==> src/rtl/mult_div_unit.sv <==
// ---------------------------------------------------------------------------
// mult_div_unit
//   Iterative HI/LO multiply/divide unit. A multiply or divide is accepted
//   in IDLE, runs WIDTH shift-add / restoring-divide iterations on operand
//   magnitudes in CALC, then applies the sign correction and writes HI/LO
//   in FIX. Total latency is WIDTH+1 clock edges regardless of operands.
//   MTHI/MTLO write HI/LO directly in a single edge.
//
// Ports
//   clk_i          clock, all state changes on the rising edge
//   rst_ni         asynchronous active-low reset
//   start_i        request one operation (sampled on a rising edge)
//   op_i           000 MULT, 001 MULTU, 010 DIV, 011 DIVU, 100 MTHI, 101 MTLO
//   src_a_i        first operand / dividend / MTHI-MTLO data
//   src_b_i        second operand / divisor
//   busy_o         multiply or divide in progress
//   done_o         one-cycle pulse when HI/LO receive a mult/div result
//   div_by_zero_o  last completed divide had a zero divisor
//   hi_o, lo_o     HI and LO registers
// ---------------------------------------------------------------------------
module mult_div_unit #(
    parameter int WIDTH = 32
) (
    input  logic             clk_i,
    input  logic             rst_ni,
    input  logic             start_i,
    input  logic [2:0]       op_i,
    input  logic [WIDTH-1:0] src_a_i,
    input  logic [WIDTH-1:0] src_b_i,
    output logic             busy_o,
    output logic             done_o,
    output logic             div_by_zero_o,
    output logic [WIDTH-1:0] hi_o,
    output logic [WIDTH-1:0] lo_o
);

    localparam logic [1:0] S_IDLE = 2'b00;
    localparam logic [1:0] S_CALC = 2'b01;
    localparam logic [1:0] S_FIX  = 2'b10;

    localparam logic [2:0] OP_MTHI = 3'b100;
    localparam logic [2:0] OP_MTLO = 3'b101;

    localparam int CW = $clog2(WIDTH + 1);

    logic [1:0]       state_q, state_d;
    logic [CW-1:0]    cnt_q, cnt_d;
    // acc: running product upper half (multiply) or partial remainder (divide)
    logic [WIDTH:0]   acc_q, acc_d;
    // x: multiplier being shifted out (multiply) or dividend/quotient (divide)
    logic [WIDTH-1:0] x_q, x_d;
    logic [WIDTH-1:0] b_q, b_d;
    logic             is_div_q, is_div_d;
    logic             neg_res_q, neg_res_d;
    logic             neg_rem_q, neg_rem_d;
    logic             b_zero_q, b_zero_d;
    logic [WIDTH-1:0] hi_q, hi_d;
    logic [WIDTH-1:0] lo_q, lo_d;
    logic             done_q, done_d;
    logic             dbz_q, dbz_d;

    logic               is_signed;
    logic [WIDTH:0]     mul_sum;
    logic [WIDTH:0]     div_shift;
    logic [WIDTH+1:0]   div_diff;
    logic [2*WIDTH-1:0] prod_mag;
    logic [2*WIDTH-1:0] prod;
    logic [WIDTH-1:0]   quo;
    logic [WIDTH-1:0]   rem;

    // Magnitude of a possibly-signed operand. The most negative value maps
    // to itself, which is its correct unsigned magnitude.
    function automatic logic [WIDTH-1:0] magnitude(input logic [WIDTH-1:0] v,
                                                   input logic             sgn);
        return (sgn && v[WIDTH-1]) ? -v : v;
    endfunction

    assign is_signed = ~op_i[0];

    assign mul_sum   = acc_q + (x_q[0] ? {1'b0, b_q} : '0);
    assign div_shift = {acc_q[WIDTH-1:0], x_q[WIDTH-1]};
    // Extra top bit acts as the borrow of the trial subtraction.
    assign div_diff  = {1'b0, div_shift} - {2'b00, b_q};

    assign prod_mag = {acc_q[WIDTH-1:0], x_q};
    assign prod     = neg_res_q ? -prod_mag : prod_mag;
    // A zero divisor leaves the remainder equal to |dividend|, so the normal
    // remainder sign fix returns the dividend; only LO needs overriding.
    assign quo      = b_zero_q ? '1 : (neg_res_q ? -x_q : x_q);
    assign rem      = neg_rem_q ? -acc_q[WIDTH-1:0] : acc_q[WIDTH-1:0];

    always_comb begin
        state_d   = state_q;
        cnt_d     = cnt_q;
        acc_d     = acc_q;
        x_d       = x_q;
        b_d       = b_q;
        is_div_d  = is_div_q;
        neg_res_d = neg_res_q;
        neg_rem_d = neg_rem_q;
        b_zero_d  = b_zero_q;
        hi_d      = hi_q;
        lo_d      = lo_q;
        done_d    = 1'b0;
        dbz_d     = dbz_q;

        case (state_q)
            S_IDLE: begin
                if (start_i) begin
                    if (!op_i[2]) begin
                        state_d   = S_CALC;
                        cnt_d     = '0;
                        acc_d     = '0;
                        x_d       = magnitude(src_a_i, is_signed);
                        b_d       = magnitude(src_b_i, is_signed);
                        is_div_d  = op_i[1];
                        neg_res_d = is_signed & (src_a_i[WIDTH-1] ^ src_b_i[WIDTH-1]);
                        neg_rem_d = is_signed & src_a_i[WIDTH-1];
                        b_zero_d  = (src_b_i == '0);
                    end else if (op_i == OP_MTHI) begin
                        hi_d = src_a_i;
                    end else if (op_i == OP_MTLO) begin
                        lo_d = src_a_i;
                    end
                end
            end
            S_CALC: begin
                if (is_div_q) begin
                    if (!div_diff[WIDTH+1]) begin
                        acc_d = div_diff[WIDTH:0];
                        x_d   = {x_q[WIDTH-2:0], 1'b1};
                    end else begin
                        acc_d = div_shift;
                        x_d   = {x_q[WIDTH-2:0], 1'b0};
                    end
                end else begin
                    acc_d = {1'b0, mul_sum[WIDTH:1]};
                    x_d   = {mul_sum[0], x_q[WIDTH-1:1]};
                end
                cnt_d = cnt_q + CW'(1);
                if (cnt_q == CW'(WIDTH - 1)) begin
                    state_d = S_FIX;
                end
            end
            S_FIX: begin
                if (is_div_q) begin
                    hi_d = rem;
                    lo_d = quo;
                end else begin
                    hi_d = prod[2*WIDTH-1:WIDTH];
                    lo_d = prod[WIDTH-1:0];
                end
                dbz_d   = is_div_q & b_zero_q;
                done_d  = 1'b1;
                state_d = S_IDLE;
            end
            default: begin
                state_d = S_IDLE;
            end
        endcase
    end

    always_ff @(posedge clk_i or negedge rst_ni) begin
        if (!rst_ni) begin
            state_q   <= S_IDLE;
            cnt_q     <= '0;
            acc_q     <= '0;
            x_q       <= '0;
            b_q       <= '0;
            is_div_q  <= 1'b0;
            neg_res_q <= 1'b0;
            neg_rem_q <= 1'b0;
            b_zero_q  <= 1'b0;
            hi_q      <= '0;
            lo_q      <= '0;
            done_q    <= 1'b0;
            dbz_q     <= 1'b0;
        end else begin
            state_q   <= state_d;
            cnt_q     <= cnt_d;
            acc_q     <= acc_d;
            x_q       <= x_d;
            b_q       <= b_d;
            is_div_q  <= is_div_d;
            neg_res_q <= neg_res_d;
            neg_rem_q <= neg_rem_d;
            b_zero_q  <= b_zero_d;
            hi_q      <= hi_d;
            lo_q      <= lo_d;
            done_q    <= done_d;
            dbz_q     <= dbz_d;
        end
    end

    assign busy_o        = (state_q != S_IDLE);
    assign done_o        = done_q;
    assign div_by_zero_o = dbz_q;
    assign hi_o          = hi_q;
    assign lo_o          = lo_q;

endmodule

==> config.mk <==
export PLATFORM = asap7
export DESIGN_NAME = mult_div_unit
export DESIGN_NICKNAME = d
export VERILOG_FILES = /design/src/rtl/mult_div_unit.sv
export SDC_FILE = /design/constraint.sdc
export NUM_CORES = 1
export LEC_CHECK = 0
export BUFFER_PORTS_ARGS = -buffer_cell BUFx2_ASAP7_75t_R
export CORE_UTILIZATION = 25
export CORNER = TC
export CTS_CLUSTER_DIAMETER = 5
export CTS_CLUSTER_SIZE = 10
export DETAILED_ROUTE_END_ITERATION = 10
export GPL_TIMING_DRIVEN = 0
export PLACE_DENSITY_LB_ADDON = 0.3
export SETUP_SLACK_MARGIN = 2.0
export SYNTH_ARGS = -nofsm -noshare
export SYNTH_HDL_FRONTEND = slang
export SYNTH_SLANG_ARGS = --single-unit
==> constraint.sdc <==
# times in ps, capacitances in fF
create_clock -name clk_i -period 1380 [get_ports clk_i]
set_input_delay 69 -clock clk_i [delete_from_list [all_inputs] [get_ports clk_i]]
set_output_delay 69 -clock clk_i [all_outputs]
set_load 0.5 [all_outputs]
==> flow_summary.json, run 1 <==
{
  "run_status": "finished clean",
  "r2r.worst_path.cells": 17,
  "hold_class": "input port to async pin",
  "die_area_mm2": 0.00120,
  "powerDensity_mw_per_mm2": 6900,
  "routedWlPerCell_um": 3.29,
  "pin_count": 137,
  "cts_tree": "done",
  "power_frac_comb_pct": 76.4,
  "dr.pass1.iters": 4,
  "syn-mean-instance-area_um2": 0.126,
  "numCtsBuffers": 17,
  "leakage_uw": 0.231,
  "slowest_delay_ps": 65,
  "finalCriticalPeriod_ps": 835,
  "switching_share_pct": 42.8,
  "p_int_uw": 1200,
  "path_cells": "BUFx2 > BUFx2 > BUFx2 > BUFx2 > BUFx2 > BUFx2 > OR3x1 > FAx1 > AO32x1 > OA31x2 > AO211x2 > AO221x1 > AO21x1 > AO21x1 > AO221x1 > XOR2x2 > AO222x2",
  "p_switching_uw": 893,
  "worst-setup-path-type": "flop to flop",
  "synth_cells": 2119,
  "clockBufferDepth": 2,
  "r2r-end": "acc_q[27]",
  "dp_hpwl_um": 7260,
  "ant_nets": 0,
  "final_area_um2": 303,
  "start_kind": "flop",
  "syn_area_um2": 267,
  "synthToLayoutAreaGrowth_pct": 13.5,
  "grt_pass1_wl_um": 12600,
  "synth.yosys.seq_area_share_pct": 24.9,
  "rsz0062_at_grt": "no",
  "cts_resized": 0,
  "synth-seq-cells": 175,
  "cts_sinks": 175,
  "power_frac_seq_pct": 15.2,
  "setup_viol": 0,
  "port_buffers": 135,
  "yosys_warnings": 1,
  "nNetsFinal": 2523,
  "r2r_slack_ps": 545,
  "num_rows": 120,
  "max_cap_violations": 0,
  "root_buffer": "BUFx8",
  "drt-total-wl_um": 9110,
  "crit_path_end_kind": "flop",
  "layout-drive-gt1-share_pct": 45.8,
  "cp.arrival_ps": 912,
  "cpMostUsedCell": "BUFx2",
  "regToRegStartpoint": "x_q[0]",
  "diodes": 0,
  "die_w_um": 34.7,
  "pwr-share-clk_pct": 8.4,
  "slew_headroom_pct": 54.6,
  "period_share_pct": 60.5,
  "insertion_delay_ps": 87,
  "grt_pass1_vias": 18520,
  "dr.first_iter.drc_count": 509,
  "drc": 0,
  "grt-ovfl-total": 0,
  "final_hold_viol_count": 0,
  "maxSlewViolCount": 0,
  "initial_utilization_pct": 25.2,
  "yosysUniqueCellTypes": 41,
  "clock.fmax_mhz": 1200,
  "crit_fanout": 10,
  "die_y_um": 34.7,
  "placedInstanceArea_um2": 294,
  "grtUsageTotal_pct": 8.89,
  "cts.htree.levels": 4,
  "vias": 22379,
  "fin_skew_ps": 10.1,
  "gp_congestion": 0.623,
  "vias_per_cell": 8.10,
  "grt_max_degree": 63,
  "crit_required_ps": 1457,
  "tightest_slew_ps": 145,
  "coreArea_mm2": 0.00106,
  "path_clk_slew_ps": 15,
  "postCtsSetupRepairBufs": 0,
  "setup_tns_ps": 0,
  "slowest_stage": "FAx1",
  "vdd_drop_max_v": 0.00187
}
[worst max-delay path by stage]
| stage | start | endpoint | cells past startpoint |
|---|---|---|---|
| 2_1_floorplan | x_q[0] | acc_q[27] | 17 |
| 3_3_place_gp | x_q[0] | acc_q[27] | 17 |
| 3_5_place_dp | x_q[0] | acc_q[27] | 17 |
| 4_1_cts | x_q[0] | acc_q[27] | 17 |
| 5_1_grt | x_q[0] | acc_q[27] | 17 |
| 6_report | x_q[0] | acc_q[27] | 17 |
[cell families (layout without fill, tap and decap cells)]
| group | after synthesis | count (layout) | share of synthesized area (%) |
|---|---|---|---|
| other cells | 1 | 175 | 0.0164 |
| fa+ha+maj | 35 | 35 | 1.78 |
| simple gates | 633 | 633 | 21.4 |
| flops | 175 | 175 | 24.9 |
| xor+xnor | 262 | 262 | 15.8 |
| buf+inv | 329 | 499 | 7.25 |
| compound gates | 684 | 684 | 29.0 |
[cells in the mapped netlist]
master	count	area (um^2)
AND2x2	168	14.7
AND3x1	82	7.17
AND4x1	40	4.08
AND5x1	10	1.17
AO211x2	6	1.40
AO21x1	205	17.9
AO221x1	25	3.65
AO222x2	14	2.45
AO22x1	7	0.919
AO31x2	6	1.40
AO32x1	38	4.43
AOI211x1	13	2.27
AOI21x1	66	7.70
AOI221x1	1	0.204
AOI22x1	10	1.46
BUFx2	165	12.0
BUFx4	2	0.204
DFFASRHQNx1	175	66.3
FAx1	2	0.408
INVx1	160	7.00
INVx2	2	0.117
MAJx2	33	4.33
NAND2x1	129	11.3
NAND3x1	2	0.321
NOR2x1	75	6.56
NOR3x1	2	0.321
OA211x2	96	11.2
OA21x2	142	14.5
OA222x2	1	0.175
OA22x2	7	1.02
OA31x2	8	1.75
OA33x2	1	0.146
OAI21x1	31	3.62
OAI22x1	7	1.02
OR2x2	45	3.94
OR3x1	56	4.90
OR4x1	19	1.94
OR5x1	5	0.583
TIEHIx1	1	0.0437
XNOR2x2	193	31.0
XOR2x2	69	11.1
[cells in the final DEF, fill, tap and decap left out, types with 33 or more instances in the layout]
cell,synthesis,layout
DFFASRHQNx1,175,175
OA211x2,96,96
XOR2x2,69,69
OR2x2,45,45
AO21x1,205,205
INVx1,160,160
MAJx2,33,33
BUFx2,165,300
AND2x2,168,168
TIEHIx1,1,175
OR3x1,56,56
AO32x1,38,38
AOI21x1,66,66
XNOR2x2,193,193
AND3x1,82,82
OA21x2,142,142
AND4x1,40,40
NAND2x1,129,129
NOR2x1,75,75
[layout make-up]
class / instances / area (um^2)
clock inverter: 9 / 2.07
buffer: 167 / 12.2
timing repair buffer: 139 / 11.3
sequential: 175 / 66.3
tie: 175 / 7.65
inverter: 162 / 7.12
fill: 5073 / 754
clock buffer: 22 / 6.30
tap: 301 / 8.78
multi-input combinational: 1614 / 181
[power by group through the flow]
stage	Clock [uW]	Combinational, uW	Sequential, uW
final	175	1600	317
after CTS	177	1580	317
after global placement	0	1580	321
after floorplan	0	1340	308
after detailed placement	0	1580	320
after global routing	183	1650	322
[sequential cells by signal, summed over array words and instances (netlist names)]
name and cells:
acc_q 33, b_q 32, b_zero_q 1, cnt_q 6, div_by_zero_o 1, done_o 1, hi_o 32, is_div_q 1
lo_o 32, neg_rem_q 1, neg_res_q 1, state_q 2, x_q 32
[routing by layer]
layer	wire length [um]	track usage [%]
M7	0	0
M6	0	0
M5	246	2.00
M4	861	2.36
M3	4210	16.9
M2	3790	22.2
[critical path, delay by kind of cell, from the launching register on]
family / cells / cell delay, ps
AO/OA/AOI/OAI: 8 / 317
XOR/XNOR: 1 / 28
adder cells (fa/ha/maj): 1 / 65
AND/OR/NAND/NOR: 1 / 44
buffers and inverters: 6 / 307
flip-flops: 1 / 55
[through the flow]
step / worst slack [ps] / hold slack [ps] / util, % / instances / total power [uW]
after floorplan: 707 / 47.8 / - / 2293 / 1650
after global placement: 552 / 58.1 / 27.7 / 2729 / 1900
final: 545 / 5.87 / 28.6 / 2764 / 2090
after detailed placement: 554 / 58.2 / 27.8 / 2732 / 1900
after CTS: 554 / 1.92 / 28.6 / 2764 / 2080
after global routing: 532 / 4.71 / 28.6 / 2764 / 2150
[timing repair]
item                                    4_1_cts  5_1_grt
hold buffers                                  1        0
hold endpoints to repair                     40        0
endpoints found under the setup margin        0        0
Note: power is estimated with default switching activity, not from simulation.
==> inputs of run 2 (changes only) <==
==> constraint.sdc (replaced) <==
# times in ps, capacitances in fF
create_clock -name clk_i -period 700 [get_ports clk_i]
set_input_delay 35 -clock clk_i [delete_from_list [all_inputs] [get_ports clk_i]]
set_output_delay 35 -clock clk_i [all_outputs]
set_load 0.5 [all_outputs]
==> flow_summary.json, run 2 (synthesis gave the netlist of run 1 again) <==
{
  "run_status": "finished clean",
  "max_cap_violations": 0,
  "grt-ovfl-total": 0,
  "grt_max_degree": 63,
  "r2r.worst_path.cells": 14,
  "final_cell_mix": "BUFx2, AO21x1, XNOR2x2, DFFASRHQNx1, TIEHIx1",
  "start_kind": "flop",
  "clock.fmax_mhz": 1570,
  "crit_path_end_kind": "flop",
  "regToRegStartpoint": "x_q[0]",
  "dr.pass1.iters": 4,
  "powerDensity_mw_per_mm2": 13400,
  "tightest_slew_ps": 229,
  "vias": 22616,
  "layout-drive-gt1-share_pct": 46.9,
  "drt-total-wl_um": 9050,
  "worst-setup-path-type": "flop to flop",
  "crit_required_ps": 776,
  "synthToLayoutAreaGrowth_pct": 15.0,
  "r2r-end": "acc_q[27]",
  "final_common_cell": "BUFx2",
  "initial_utilization_pct": 25.2,
  "worstHoldStart": "src_a_i[1]",
  "vias_per_cell": 8.03,
  "cts_sinks": 175,
  "grtUsageTotal_pct": 8.85,
  "grt_pass1_vias": 18790,
  "m2_length_um": 3790,
  "path_cells": "BUFx3 > BUFx2 > OR3x1 > FAx1 > BUFx3 > AND3x1 > OA31x2 > AO211x2 > AO221x1 > AO21x1 > AO21x1 > AO221x1 > XOR2x2 > AO222x2",
  "cts_tree": "done",
  "finalCriticalPeriod_ps": 637,
  "dpl.cell_count": 2732,
  "die_area_mm2": 0.00120,
  "coreArea_mm2": 0.00106,
  "die_w_um": 34.7,
  "path_clk_slew_ps": 18,
  "slowest_stage": "BUFx2",
  "nNetsFinal": 2576,
  "critical_path.top_delay_family": "compound AO/OA/AOI/OAI gates",
  "wl_m3_um": 4230,
  "nFillCells": 5101,
  "numCtsBuffers": 17,
  "crit_fanout": 45,
  "cts.htree.levels": 4,
  "hold_depth": 4,
  "dr.first_iter.drc_count": 463,
  "fin_cells": 2817,
  "critPathBufInv": 3,
  "dp_hpwl_um": 7260,
  "diodes": 0,
  "largest_reg_flops": 33,
  "gp_congestion": 0.623,
  "die_y_um": 34.7,
  "vdd_drop_max_v": 0.00366,
  "rsz0062_at_grt": "no",
  "hold-path-endpoint": "lo_o[1]",
  "final_hold_viol_count": 0,
  "routed-wl-m4_um": 816,
  "fin_skew_ps": 9.41,
  "final_area_um2": 307,
  "final_util_pct": 29.0,
  "ant_nets": 0,
  "setup_viol": 0,
  "clockBufferDepth": 2,
  "placedInstanceArea_um2": 294,
  "drc": 0,
  "port_buffers": 135,
  "root_buffer": "BUFx8",
  "routedWlPerCell_um": 3.21,
  "maxSlewViolCount": 0,
  "leakage_uw": 0.235,
  "r2r_slack_ps": 63,
  "insertion_delay_ps": 86,
  "regMostFlops": "acc_q",
  "slowest_delay_ps": 68,
  "pin_count": 137,
  "grt_pass1_wl_um": 12600,
  "slew_headroom_pct": 28.3,
  "startpoint": "x_q[0]",
  "period_share_pct": 91.0,
  "cp.arrival_ps": 713,
  "hold_class": "input port to flop",
  "num_rows": 120
}
## run 2: worst max path at each step
| stage | to | cells after the start |
|---|---|---|
| floorplan | acc_q[27] | 17 |
| detailed placement | acc_q[27] | 17 |
| finish | acc_q[27] | 14 |
| CTS | acc_q[27] | 15 |
| global route | acc_q[27] | 14 |
| global placement | acc_q[27] | 17 |
## run 2: through the flow
step           power, uW  setup slack (ps)  hold WS [ps]  setup TNS, ps
2_1_floorplan       3250              27.5          13.8              0
3_3_place_gp        3740              -128          58.1           -979
3_5_place_dp        3750              -126          51.1           -961
4_1_cts             4100              10.8         0.220              0
5_1_grt             4250              33.2          2.65              0
6_report            4120              63.2          6.84              0
## run 2: layer usage
| metal | vias up | track usage [%] | part of all wire (%) |
|---|---|---|---|
| M7 | - | 0 | 0 |
| M6 | 0 | 0 | 0 |
| M5 | 0 | 1.86 | 2.4 |
| M4 | 118 | 2.16 | 9.0 |
| M3 | 1377 | 17.0 | 47 |
| M2 | 13135 | 22.2 | 42 |
| M1 | 7986 | - | - |
## run 2: final cells by class
| cell class | instances | area, um^2 | area share, % |
|---|---|---|---|
| multi-input combinational | 1614 | 181 | 59.0 |
| tap | 301 | 8.78 | 2.86 |
| tie | 175 | 7.65 | 2.50 |
| timing repair buffer | 196 | 15.4 | 5.04 |
| clock inverter | 9 | 2.07 | 0.675 |
| buffer | 163 | 12.0 | 3.90 |
| clock buffer | 22 | 6.30 | 2.05 |
| inverter | 162 | 7.12 | 2.32 |
| sequential | 175 | 66.3 | 21.6 |
## run 2: worst register-to-register path, stage by stage, from the launching register on
cell	delay (ps)
DFFASRHQNx1	55
BUFx3	49
BUFx2	81
OR3x1	47
FAx1	50
BUFx3	36
AND3x1	31
OA31x2	30
AO211x2	28
AO221x1	39
AO21x1	47
AO21x1	35
AO221x1	34
XOR2x2	28
AO222x2	41
## run 2: timing repair
action,in CTS,in global routing
hold endpoints to repair,87,0
hold buffers,57,0
setup buffers,1,0
resized for setup,1,0
pin swaps,1,0
endpoints found under the setup margin,12,1
## run 2: where the power goes
| part | internal, uW | total [uW] | switching [uW] |
|---|---|---|---|
| Clock | 199 | 345 | 146 |
| Combinational | 1650 | 3150 | 1500 |
| Sequential | 512 | 626 | 113 |
==> inputs of run 3 (changes only) <==
--- a/config.mk
+++ b/config.mk
@@ -13,6 +13,7 @@
 export DETAILED_ROUTE_END_ITERATION = 10
 export GPL_TIMING_DRIVEN = 0
 export PLACE_DENSITY_LB_ADDON = 0.3
+export RECOVER_POWER = 50
 export SETUP_SLACK_MARGIN = 2.0
 export SYNTH_ARGS = -nofsm -noshare
 export SYNTH_HDL_FRONTEND = slang
==> flow_summary.json, run 3 (synthesis gave the netlist of run 1 again) <==
{
  "pin_count": 137,
  "worstHoldStart": "src_a_i[1]",
  "crit_path_end_kind": "flop",
  "slew_headroom_pct": 2.36,
  "leakage_uw": 0.233,
  "synthToLayoutAreaGrowth_pct": 14.6,
  "max_cap_violations": 0,
  "cts_sinks": 175,
  "dr.pass1.iters": 4,
  "path_clk_slew_ps": 18,
  "hold_class": "input port to flop",
  "finalCriticalPeriod_ps": 641,
  "cts.htree.levels": 4,
  "p_switching_uw": 1750,
  "grt-busiest-layer": "M2",
  "multi_input_area_um2": 181,
  "fin_skew_ps": 9.77,
  "drt-total-wl_um": 9050,
  "routed-wl-m4_um": 833,
  "clockBufferDepth": 2,
  "regMostFlops": "acc_q",
  "final_cell_mix": "BUFx2, AO21x1, XNOR2x2, DFFASRHQNx1, TIEHIx1",
  "r2r-end": "acc_q[27]",
  "dp_slack_ps": -126,
  "vias": 22620,
  "drc": 0,
  "diodes": 0,
  "nFillCells": 5104,
  "largest_reg_flops": 33,
  "rsz0062_at_grt": "no",
  "wl_m3_um": 4210,
  "regToRegStartpoint": "x_q[0]",
  "root_buffer": "BUFx8",
  "num_rows": 120,
  "r2r.worst_path.cells": 14,
  "dpl.cell_count": 2732,
  "p_int_uw": 2360,
  "dr.first_iter.drc_count": 515,
  "powerDensity_mw_per_mm2": 13500,
  "grt_pass1_wl_um": 12600,
  "grt_use_m3_pct": 17.0,
  "pwr-share-clk_pct": 8.4,
  "dp_hpwl_um": 7260,
  "nNetsFinal": 2576,
  "run_status": "finished clean",
  "grt_pass1_vias": 18790,
  "tightest_slew_ps": 312,
  "final_common_cell": "BUFx2",
  "final.setup.worst_slack_ps": 59.2,
  "worst-setup-path-type": "flop to flop",
  "final_hold_viol_count": 0,
  "numCtsBuffers": 17,
  "m2_length_um": 3790,
  "cts_tree": "done",
  "crit_fanout": 45,
  "die_area_mm2": 0.00120,
  "power_frac_comb_pct": 76.4,
  "switching_share_pct": 42.6,
  "setup_viol": 0,
  "grtUsageTotal_pct": 8.85,
  "insertion_delay_ps": 87,
  "m4_usage_pct": 2.16,
  "gr-usage-m2_pct": 22.2,
  "start_kind": "flop",
  "hold-path-endpoint": "lo_o[1]",
  "vdd_drop_max_v": 0.00366,
  "cp.arrival_ps": 717,
  "ant_nets": 0,
  "gp_congestion": 0.623,
  "fin_cells": 2817,
  "routedWlPerCell_um": 3.21,
  "die_w_um": 34.7,
  "period_share_pct": 91.5,
  "initial_utilization_pct": 25.2,
  "crit_required_ps": 777,
  "r2r_slack_ps": 59,
  "die_y_um": 34.7,
  "port_buffers": 135,
  "area.sequential_um2": 66.3,
  "grt-ovfl-total": 0,
  "hold_depth": 4,
  "maxSlewViolCount": 0,
  "power_frac_seq_pct": 15.2,
  "grt_max_degree": 63,
  "clock.fmax_mhz": 1560,
  "coreArea_mm2": 0.00106,
  "vias_per_cell": 8.03,
  "layout-drive-gt1-share_pct": 46.9
}
==> run 3: changes by cell type in the layout (fill, tap and decap cells not counted) <==
cell,change
BUFx2,+3
BUFx4,+1
BUFx5,-1
BUFx24,-3
==> run 3: worst max path at each step <==
| stage | startpoint | end | slack (ps) | cells after the start |
|---|---|---|---|---|
| final | x_q[0] | acc_q[27] | 59 | 14 |
| after global routing | x_q[0] | acc_q[27] | 33 | 14 |
| after CTS | x_q[0] | acc_q[27] | 11 | 15 |
| after detailed placement | x_q[0] | acc_q[27] | -126 | 17 |
| after global placement | x_q[0] | acc_q[27] | -128 | 17 |
| after floorplan | x_q[0] | acc_q[27] | 27 | 17 |
==> run 3: power by group through the flow <==
stage               sequential, uW  combinational (uW)  clock [uW]
floorplan                      607                2640           0
global placement               633                3110           0
detailed placement             631                3120           0
CTS                            624                3120         350
global route                   634                3250         361
finish                         626                3140         345
==> run 3: metrics by stage <==
stage / hold slack (ps) / instance area (um^2) / total power (uW) / utilization, % / TNS, ps
floorplan: 13.8 / 274 / 3250 / - / 0
global placement: 58.1 / 293 / 3740 / 27.7 / -979
detailed placement: 51.1 / 294 / 3750 / 27.8 / -961
CTS: 0.220 / 307 / 4100 / 29.0 / 0
global route: 2.65 / 305 / 4250 / 28.9 / 0
finish: 5.89 / 305 / 4110 / 28.9 / 0
==> run 3: metal layers <==
metal	vias to the layer above	part of all wire (%)
M7	-	0
M6	0	0
M5	2	2.4
M4	107	9.2
M3	1412	47
M2	13113	42
M1	7986	-
==> run 3: worst max-delay path, cell delays in order (launching register included) <==
cell and delay [ps]:
DFFASRHQNx1 55, BUFx3 52, BUFx2 68, OR3x1 47, FAx1 50, BUFx3 36
AND3x1 31, OA31x2 29, AO211x2 27, AO221x1 39, AO21x1 46, AO21x1 34
AO221x1 34, XOR2x2 28, AO222x2 41
==> run 3: what timing repair did <==
item / CTS / global route
endpoints found under the hold margin: 87 / 0
setup buffers: 1 / 0
gates resized for setup: 1 / 0
endpoints found under the setup margin: 12 / 1
gates cloned: 0 / 0
hold buffers: 57 / 0
pin swaps: 1 / 0
==> run 3: final cells by class <==
type,count,share of cell area (%)
buffer,163,3.91
sequential,175,21.7
clock buffer,22,2.06
tie,175,2.51
tap,301,2.87
multi-input combinational,1614,59.2
inverter,162,2.33
timing repair buffer,196,4.69
clock inverter,9,0.678
